==> src/rtl/pulse_rate_meter_pkg.sv <==
`default_nettype none
// ============================================================================
// Module      : pulse_rate_meter_pkg
// Description : Shared widths, defaults, phase encoding and a saturating
//               increment helper for the pulse rate meter.
// Revision    : 1.0 - initial release
// ============================================================================
package pulse_rate_meter_pkg;

   // Published count width; covers 0..999 for the 3-digit display.
   localparam int DATA_W         = 10;
   localparam int MAX_COUNT_DEF  = 999;
   localparam int GATE_TICKS_DEF = 1000;

   // Per-window phase, derived from the gate counter.
   typedef enum logic {
      PH_COUNT = 1'b0,
      PH_CLOSE = 1'b1
   } phase_e;

   // Increment by one on inc, but never beyond maxv and never wrap.
   function automatic logic [DATA_W-1:0] sat_inc(
      input logic [DATA_W-1:0] v,
      input logic              inc,
      input logic [DATA_W-1:0] maxv
   );
      logic [DATA_W-1:0] r;
      r = v;
      if (inc && (v < maxv)) begin
         r = v + 1'b1;
      end
      return r;
   endfunction

endpackage : pulse_rate_meter_pkg
`default_nettype wire

==> src/rtl/pulse_rate_meter_sync_edge.sv <==
`default_nettype none
// ============================================================================
// Module      : sync_edge
// Description : Two-flop synchronizer followed by a rising-edge detector.
//               Usable for any slow asynchronous input (events, buttons).
// Revision    : 1.0 - initial release
// Ports       : clk     - system clock
//               rst     - asynchronous active-high reset
//               d_async - asynchronous input
//               rise    - one-cycle pulse, synchronized rising edge of d_async
// ============================================================================
module sync_edge (
   input  logic clk,
   input  logic rst,
   input  logic d_async,
   output logic rise
);

   logic s1_q;
   logic s2_q;
   logic p_q;

   always_ff @(posedge clk or posedge rst) begin
      if (rst) begin
         s1_q <= 1'b0;
         s2_q <= 1'b0;
         p_q  <= 1'b0;
      end else begin
         s1_q <= d_async;
         s2_q <= s1_q;
         p_q  <= s2_q;
      end
   end

   // p_q clears in reset, so an input already high at release reads as an edge.
   assign rise = s2_q & ~p_q;

endmodule : sync_edge
`default_nettype wire

==> src/rtl/pulse_rate_meter.sv <==
`default_nettype none
// ============================================================================
// Module      : pulse_rate_meter
// Description : Counts synchronized rising edges of sig_in over a fixed gate
//               window of GATE_TICKS clocks and publishes the saturated count
//               (0..MAX_COUNT) plus an overflow flag at each window close.
// Revision    : 1.0 - initial release
// Ports       : clk    - system clock
//               rst    - asynchronous active-high reset
//               sig_in - asynchronous event input
//               hold   - freezes data/ovf at window close while high
//               data   - last published count
//               ovf    - last published window exceeded MAX_COUNT
//               valid  - one-cycle strobe coincident with a data/ovf update
// ============================================================================
module pulse_rate_meter
   import pulse_rate_meter_pkg::*;
#(
   parameter int GATE_TICKS = GATE_TICKS_DEF,
   parameter int MAX_COUNT  = MAX_COUNT_DEF
) (
   input  logic              clk,
   input  logic              rst,
   input  logic              sig_in,
   input  logic              hold,
   output logic [DATA_W-1:0] data,
   output logic              ovf,
   output logic              valid
);

   localparam int                CNT_W     = $clog2(GATE_TICKS);
   localparam logic [CNT_W-1:0]  LAST_TICK = CNT_W'(GATE_TICKS - 1);
   localparam logic [DATA_W-1:0] MAX_VAL   = DATA_W'(MAX_COUNT);

   logic              rise;
   phase_e            phase;

   logic [CNT_W-1:0]  gate_cnt_q, gate_cnt_d;
   logic [DATA_W-1:0] acc_q,      acc_d;
   logic              acc_ovf_q,  acc_ovf_d;
   logic [DATA_W-1:0] data_q,     data_d;
   logic              ovf_q,      ovf_d;
   logic              valid_q,    valid_d;

   // Window view including this cycle's edge; this is what a close publishes.
   logic [DATA_W-1:0] acc_incl;
   logic              ovf_incl;

   sync_edge u_sync_edge (
      .clk     (clk),
      .rst     (rst),
      .d_async (sig_in),
      .rise    (rise)
   );

   always_comb begin
      phase      = (gate_cnt_q == LAST_TICK) ? PH_CLOSE : PH_COUNT;
      acc_incl   = sat_inc(acc_q, rise, MAX_VAL);
      ovf_incl   = acc_ovf_q | (rise & (acc_q == MAX_VAL));

      gate_cnt_d = gate_cnt_q + 1'b1;
      acc_d      = acc_incl;
      acc_ovf_d  = ovf_incl;
      data_d     = data_q;
      ovf_d      = ovf_q;
      valid_d    = 1'b0;

      if (phase == PH_CLOSE) begin
         gate_cnt_d = '0;
         acc_d      = '0;
         acc_ovf_d  = 1'b0;
         // A held close discards the window; the counter keeps running.
         if (!hold) begin
            data_d  = acc_incl;
            ovf_d   = ovf_incl;
            valid_d = 1'b1;
         end
      end
   end

   always_ff @(posedge clk or posedge rst) begin
      if (rst) begin
         gate_cnt_q <= '0;
         acc_q      <= '0;
         acc_ovf_q  <= 1'b0;
         data_q     <= '0;
         ovf_q      <= 1'b0;
         valid_q    <= 1'b0;
      end else begin
         gate_cnt_q <= gate_cnt_d;
         acc_q      <= acc_d;
         acc_ovf_q  <= acc_ovf_d;
         data_q     <= data_d;
         ovf_q      <= ovf_d;
         valid_q    <= valid_d;
      end
   end

   assign data  = data_q;
   assign ovf   = ovf_q;
   assign valid = valid_q;

endmodule : pulse_rate_meter
`default_nettype wire

==> config.mk <==
export PLATFORM = ihp-sg13g2
export DESIGN_NAME = pulse_rate_meter
export DESIGN_NICKNAME = d
export VERILOG_FILES = /design/src/rtl/pulse_rate_meter_pkg.sv /design/src/rtl/pulse_rate_meter_sync_edge.sv /design/src/rtl/pulse_rate_meter.sv
export SDC_FILE = /design/constraint.sdc
export NUM_CORES = 1
export LEC_CHECK = 0
export BUFFER_PORTS_ARGS = -buffer_cell sg13g2_buf_2
export CORE_MARGIN = 22
export CORE_UTILIZATION = 45
export DETAILED_ROUTE_END_ITERATION = 8
export GPL_TIMING_DRIVEN = 0
export PLACE_DENSITY = 0.69
export SLEW_MARGIN = 20
export SYNTH_ARGS = -nofsm -noshare
export SYNTH_HDL_FRONTEND = slang
export SYNTH_HIERARCHICAL = 1
export SYNTH_SLANG_ARGS = --single-unit
==> constraint.sdc <==
create_clock -name clk -period 1.4 [get_ports clk]
set_input_delay 0.07 -clock clk [delete_from_list [all_inputs] [get_ports clk]]
set_output_delay 0.07 -clock clk [all_outputs]
set_load 0.05 [all_outputs]
==> impl_metrics.ini, run 1 <==
[clocking]
cts_buffer_depth = 2
cts-root-buf = buf_4
cts.sinks = 36
insertion_delay_ps = 220
numCtsBuffers = 9
cts_tree = built
htreeDepth = 3
cts.clk_slew.worst_paths_ps = 40

[logic_synthesis]
yosysSeqAreaShare_pct = 61.1
synth_area_mm2 = 0.00288
synth_ff_type = dfrbpq_1
netlist_instances = 155
synth_top_area_share_pct = 61.1
postSynthNetCount = 159
synth_most_common_cell = dfrbpq_1
synth_cell_type_count = 24
synth_area_leaders = dfrbpq_1, o21ai_1, nand2_1
synthTopCellsByCount = dfrbpq_1, o21ai_1, nand2_1
synth_warnings = 4
syn_avg_cell_area_um2 = 18.6
yosys.area.top_type = dfrbpq_1
ys_ff_latch = 36

[detailed_routing]
drc_errors = 0
wirelength_um = 4470
wl_metal4_um = 209
drt_iter0_markers = 64
vias = 1206
wl_per_cell_um = 23.1
dr.pass1.iters = 4
wl_metal3_um = 1870
vias_per_cell = 6.22
antenna_left = 0
wl_metal2_um = 2400

[sta]
whs_ps = 93.3
slew_viol_final = 0
setup_violations = 0
finalCriticalPeriod_ps = 1280
setup_tns_ps = 0
max_slew_margin_pct = 90.8
drv_fanout = 0
worstMarginPinSlew_ps = 232
skew_ps = 4.94
final-hold-violation-count = 0
setup_ws_ps = 123
fmax_mhz = 783
period_share_pct = 91.2
rsz0062_at_grt = false

[cells_and_area]
area_growth_pct = 13.1
nets = 196
final_cells = 194
fin_area_mm2 = 0.00326
utilization_pct = 51.6
drive_above_1_share_pct = 17.5
nFillCells = 361
diodes = 0

[pwr]
p_leak_nw = 206
totalPowerFinal_mw = 2.12
vdd_ir_drop_max_mv = 16.4
power.density_mw_per_mm2 = 651

[die]
io_pins = 16
start_util_pct = 45.6
die_area_mm2 = 0.0154
dieHeight_um = 124
core_mm2 = 0.00633
taps = 0
die_w_um = 124
num_rows = 21

[status]
status = complete, no violations

[placement]
place_ws_ps = 56.7
io_buffers = 15
hpwlAfterDp_um = 3360
gp_congestion = 0.487
dpl-instance-area_mm2 = 0.00308
dp_cells = 178

[global_routing]
grt_pass1_wl_um = 7420
antenna_found_initial = 0
grt_pass1_vias = 1216
grt_max_degree = 9
track_usage_pct = 4.46
gr-total-overflow = 0

[hold_path]
hold_path.class = in -> async

[flow_run]
cap_violations = 0

[setup_path]
criticalPathCategory = reg -> reg
end_kind = flip-flop
crit_arrival_ps = 1370
cp_max_fo = 8
cp.required_ps = 1490
start_kind = flip-flop
==> state kept, by name, indices dropped and copies added, names as in the netlist <==
signal and count:
acc_q 10, valid 1, ovf 1, acc_ovf_q 1
u_sync_edge/s2_q 1, gate_cnt_q 10, u_sync_edge/s1_q 1, u_sync_edge/p_q 1
data 10
==> kinds of logic (layout without fill, tap and decap cells) <==
logic type / after synthesis / after routing / share of synthesized area, %
AND/OR/NAND/NOR: 70 / 70 / 22.5
XOR/XNOR: 9 / 9 / 4.53
AO/OA/AOI/OAI: 24 / 24 / 7.67
flip-flops: 36 / 36 / 61.1
buffers and inverters: 16 / 55 / 4.15
==> per-layer routing <==
metal | GRT usage (%) | share of wire, % | vias to the layer above
Metal1 | - | - | 631
Metal4 | 0 | 4.7 | 0
Metal2 | 11.9 | 54 | 538
Metal5 | 0 | 0 | -
Metal3 | 6.64 | 42 | 37
==> worst paths after layout <==
kind                                    endpoint              from  depth (start not counted)  slack, ps
worst max-delay path                     data[1]     gate_cnt_q[0]                          7        120
worst min-delay path             u_sync_edge/p_q               rst                          2         90
worst max register to register           data[1]     gate_cnt_q[0]                          7        120
worst min register to register  u_sync_edge/s2_q  u_sync_edge/s1_q                          0        200
max in group asynchronous                data[4]               rst                          4        840
min in group clk                         data[8]              hold                          4        160
==> report_power, final <==
group          switching (mW)  internal [mW]  total [mW]
combinational          0.0684         0.0504       0.119
clock                   0.236          0.244       0.480
sequential             0.0536           1.47        1.53
==> critical path, cell delays in order (launching register included) <==
cell and delay, ps:
dfrbpq_1 220, and3_1 130, buf_2 110, and4_1 200
nand2b_2 90, buf_2 110, buf_1 160, o21ai_1 130
==> cell type report <==
class / instances / area, µm² / share of cell area (%)
Inverter: 11 / 59.9 / 1.83
Buffer: 5 / 59.9 / 1.83
Multi-Input combinational cell: 103 / 1000 / 30.7
Clock buffer: 9 / 131 / 4.00
Timing Repair Buffer: 26 / 227 / 6.95
Sequential cell: 36 / 1760 / 54.0
Clock inverter: 4 / 21.8 / 0.667
==> cells in the final DEF, fill, tap and decap left out <==
master	Yosys	final
or2_1	1	1
dfrbpq_1	36	36
dlygate4sd3_1	0	1
buf_8	1	1
nand2b_2	1	1
buf_1	0	9
a21o_1	1	1
nor2_1	16	16
nand3_1	7	7
nand3b_1	1	1
a21oi_1	5	5
nand2_1	17	17
o21ai_1	18	18
xnor2_1	3	3
nor2b_1	3	3
and2_1	3	3
and4_2	1	1
and3_1	2	2
nor3_1	7	7
nand4_1	4	4
nor4_2	1	1
and4_1	5	5
buf_2	4	20
xor2_1	6	6
nor2b_2	1	1
inv_1	11	15
buf_4	0	9
==> timing repair <==
action	4_1_cts	5_1_grt
resized for setup	0	1
hold endpoints to repair	1	0
endpoints found under the setup margin	0	8
setup buffers	0	2
hold buffers	1	0
(Power assumes the default switching activity.)
==> inputs of run 2 (changes only) <==
--- a/config.mk
+++ b/config.mk
@@ -6,10 +6,9 @@
 export NUM_CORES = 1
 export LEC_CHECK = 0
 export BUFFER_PORTS_ARGS = -buffer_cell sg13g2_buf_2
-export CORE_MARGIN = 22
+export CORE_MARGIN = 20
 export CORE_UTILIZATION = 45
 export DETAILED_ROUTE_END_ITERATION = 8
-export GPL_TIMING_DRIVEN = 0
 export PLACE_DENSITY = 0.69
 export SLEW_MARGIN = 20
 export SYNTH_ARGS = -nofsm -noshare
==> constraint.sdc (replaced) <==
create_clock -name clk -period 1.55 [get_ports clk]
set_input_delay 0.0775 -clock clk [delete_from_list [all_inputs] [get_ports clk]]
set_output_delay 0.0775 -clock clk [all_outputs]
set_load 0.05 [all_outputs]
==> run 2 against run 1 <==
Clock skew fell by 0.68 ps. Global-route usage is essentially flat. Highest routed layer unchanged. Critical path type unchanged. Core utilization up 1.5 points.
==> impl_metrics.ini, run 2 (synthesis gave the netlist of run 1 again) <==
[hold_path]
hold_path.class = in -> async

[clocking]
insertion_delay_ps = 220
htreeDepth = 3
cts_tree = built
cts.clk_slew.worst_paths_ps = 40
cts_buffer_depth = 2
cts.sinks = 36
numCtsBuffers = 9
cts_resized = 0
cts-root-buf = buf_4

[pwr]
totalPowerFinal_mw = 1.92
p_leak_nw = 189
power.density_mw_per_mm2 = 600
vdd_ir_drop_max_mv = 2.95

[sta]
worstMarginPinSlew_ps = 320
period_share_pct = 81.7
setup_tns_ps = 0
skew_ps = 4.25
drv_fanout = 0
max_slew_margin_pct = 87.2
final-hold-violation-count = 0
setup_violations = 0
slew_viol_final = 0
rsz0062_at_grt = false
fmax_mhz = 790
whs_ps = 108
finalCriticalPeriod_ps = 1270

[die]
num_rows = 20
die_area_mm2 = 0.0144
dieHeight_um = 120
die_w_um = 120
core_mm2 = 0.00602
start_util_pct = 47.9
taps = 0
io_pins = 16

[global_routing]
antenna_found_initial = 0
grt_max_degree = 9
grt_pass1_vias = 1125
grt_pass1_wl_um = 6810
track_usage_pct = 4.49
gr-total-overflow = 0

[cells_and_area]
final_cell_mix = dfrbpq_1, o21ai_1, nand2_1, nor2_1, buf_2
final_cells = 188
drive_above_1_share_pct = 15.4
nets = 190
diodes = 0
final_common_cell = dfrbpq_1
utilization_pct = 53.1
nFillCells = 344
area_growth_pct = 10.8

[detailed_routing]
wirelength_um = 4240
antenna_left = 0
drt_iter0_markers = 76
vias = 1162
wl_per_cell_um = 22.6
drc_errors = 0
vias_per_cell = 6.18
dr.pass1.iters = 4

[placement]
hpwlAfterDp_um = 3240
io_buffers = 15
gp_congestion = 0.464
dp_cells = 174

[setup_path]
criticalPathCategory = reg -> reg
crit_arrival_ps = 1370
end_kind = flip-flop
cp_max_fo = 8
start_kind = flip-flop
cp.required_ps = 1660

[flow_run]
cap_violations = 0

[status]
status = complete, no violations
==> run 2: changes by cell type in the layout (fill, tap and decap cells not counted) <==
| cell | before | now |
|---|---|---|
| buf_2 | 20 | 16 |
| buf_8 | 1 | 0 |
| buf_1 | 9 | 8 |
==> run 2: critical path: stages, from the launching register on <==
cell and delay, ps:
dfrbpq_1 180, nor2b_2 130, and4_2 220, and4_1 260, and4_1 210, nor3_1 40, a21o_1 110
==> run 2: worst paths after layout <==
path	startpoint	depth (start not counted)	endpoint	slack, ps
worst max-delay path	u_sync_edge/s2_q	6	data[8]	280
worst min-delay path	rst	2	u_sync_edge/s2_q	110
worst max register to register	u_sync_edge/s2_q	6	data[8]	280
worst min register to register	u_sync_edge/s1_q	0	u_sync_edge/s2_q	200
max in group asynchronous	rst	4	gate_cnt_q[4]	880
min in group clk	hold	3	data[1]	130
==> run 2: what timing repair did <==
action	in CTS	in global routing
hold endpoints to repair	1	0
setup buffers	0	0
setup endpoints to repair	0	0
hold buffers	1	0
==> run 2: area by class of cell <==
type	count	area (µm²)	area share, %
inverter	11	59.9	1.87
clock buffer	9	131	4.09
clock inverter	4	21.8	0.681
sequential	36	1760	55.2
timing repair buffer	25	220	6.87
multi-input combinational	103	1000	31.3
==> run 2: layer usage <==
layer | track usage, % | up-vias | routed length (µm)
Metal5 | 0 | - | 0
Metal4 | 0 | 0 | 70
Metal3 | 6.23 | 21 | 1770
Metal2 | 12.6 | 522 | 2400
Metal1 | - | 619 | -
==> run 2: metrics by stage <==
step           worst slack [ps]  cell area [µm²]
4_1_cts                     283             3200
6_report                    284             3200
3_5_place_dp                297             3030
2_1_floorplan               397             2880
3_3_place_gp                342             3030
5_1_grt                     197             3200
==> run 2: power breakdown <==
group	internal, mW	total (mW)	switching, mW
registers	1.33	1.38	0.0485
clock network	0.220	0.427	0.207
logic	0.0455	0.113	0.0677
total	1.60	1.92	0.323
==> inputs of run 3 (changes only) <==
==> constraint.sdc (replaced) <==
create_clock -name clk -period 1.3 [get_ports clk]
set_input_delay 0.065 -clock clk [delete_from_list [all_inputs] [get_ports clk]]
set_output_delay 0.065 -clock clk [all_outputs]
set_load 0.05 [all_outputs]
==> run 3 against run 2 <==
Worst hold slack got worse by 6.3 ps. Design area increased by 0.45%. Register-to-register slack got worse by 230 ps. Flip-flop and latch count unchanged. Via count decreased by 0.86%. Routed wire length increased by 0.35%. Clock skew decreased by 0.52 ps. Final cell count increased by 1.1%. First-iteration DRC count increased by 6.6%. Critical path type unchanged. Highest routed layer unchanged.
==> impl_metrics.ini, run 3 (synthesis gave the netlist of run 1 again) <==
[global_routing]
grt_pass1_wl_um = 7030
grt_pass1_vias = 1143
gr-total-overflow = 0
track_usage_pct = 4.62
antenna_found_initial = 0
grt_max_degree = 9

[clocking]
cts.clk_slew.worst_paths_ps = 40
insertion_delay_ps = 220
numCtsBuffers = 9
cts_buffer_depth = 2
cts_tree = built
postCtsSetupRepairBufs = 0
cts-root-buf = buf_4
htreeDepth = 3
cts.sinks = 36

[die]
die_w_um = 120
die_area_mm2 = 0.0144
io_pins = 16
taps = 0
dieHeight_um = 120
core_mm2 = 0.00602
num_rows = 20
start_util_pct = 47.9

[sta]
slew_viol_final = 0
finalCriticalPeriod_ps = 1250
period_share_pct = 96.1
rsz0062_at_grt = false
fmax_mhz = 801
skew_ps = 3.73
final-hold-violation-count = 0
setup_violations = 0
max_slew_margin_pct = 90.6
worstMarginPinSlew_ps = 234
setup_tns_ps = 0
drv_fanout = 0

[setup_path]
r2r_cells = 6
cp.required_ps = 1410
criticalPathCategory = reg -> reg
cp_max_fo = 8
crit_arrival_ps = 1360
slowest_delay_ps = 260
crit_slowest_cell = and4_2
path_common_cell = and4_2
end_kind = flip-flop
cp_cell_sequence = nor2b_2 -> and4_2 -> and4_2 -> and4_1 -> nor3_1 -> a21o_1
start_kind = flip-flop

[cells_and_area]
final_common_cell = dfrbpq_1
nets = 192
final_cell_mix = dfrbpq_1, o21ai_1, nand2_1, nor2_1
diodes = 0
fin_area_mm2 = 0.00321
drive_above_1_share_pct = 15.3
area_growth_pct = 11.3

[placement]
gp_congestion = 0.464
hpwlAfterDp_um = 3290
dpl-instance-area_mm2 = 0.00304
io_buffers = 15

[pwr]
p_leak_nw = 190
vdd_ir_drop_max_mv = 4.20
power.density_mw_per_mm2 = 708
totalPowerFinal_mw = 2.27

[status]
status = complete, no violations

[detailed_routing]
vias = 1152
drc_errors = 0
wirelength_um = 4260
antenna_left = 0
wl_per_cell_um = 22.4
drt_iter0_markers = 81
dr.pass1.iters = 4
vias_per_cell = 6.06

[flow_run]
cap_violations = 0

[hold_path]
hold_path.class = in -> async
==> run 3: cell types whose count changed in the layout (fill, tap and decap cells not counted), sizes merged <==
| cell | previous run | this run |
|---|---|---|
| buf | 33 | 35 |
==> run 3: metal layers <==
layer / global-route usage [%] / part of all wire (%) / routed length [µm] / vias to the layer above
Metal1: - / - / - / 625
Metal3: 7.23 / 41 / 1760 / 23
Metal5: 0 / 0 / 0 / -
Metal4: 0 / 3.2 / 137 / 0
Metal2: 11.8 / 55 / 2360 / 504
==> run 3: cell type report <==
class                   instances  area [µm²]
clock buffers                   9         131
clock inverters                 4        21.8
fillers                       332        2810
inverters                      11        59.9
multi-input cells             103        1000
flip-flops and latches         36        1760
repair buffers                 27         232
==> run 3: worst max-delay path, delay by kind of cell, from the launching register on <==
kind	cells	cell delay [ps]
AND/OR/NAND/NOR	5	850
AO/OA/AOI/OAI	1	100
flip-flops	1	190
==> run 3: stage by stage <==
stage                     instances  worst slack [ps]  util, %  hold WS [ps]
after floorplan                 155               147        -          97.2
after global placement          176              94.4     50.5           157
after detailed placement        176              32.6     50.5           158
after CTS                       190              22.7     53.3          94.8
after global routing            190              2.75     53.3          89.5
final                           190              51.3     53.3           102
==> run 3: path summary, 6_finish.rpt <==
check	slack (ps)	start	end
hold / removal	100	rst	u_sync_edge/s1_q
max in group asynchronous	790	rst	acc_q[6]
setup reg to reg	50	u_sync_edge/s2_q	data[8]
min in group clk	140	hold	data[7]
setup / recovery	50	u_sync_edge/s2_q	data[8]
hold reg to reg	200	u_sync_edge/s1_q	u_sync_edge/s2_q
==> run 3: repair_timing <==
item | CTS | global route
hold endpoints to repair | 1 | 0
endpoints found under the setup margin | 0 | 1
gates resized for setup | 0 | 1
hold buffers | 1 | 0
==> run 3: power breakdown <==
group          internal, mW  switching, mW
clock                 0.262          0.239
sequential             1.59         0.0554
combinational        0.0543         0.0759
total                  1.90          0.371
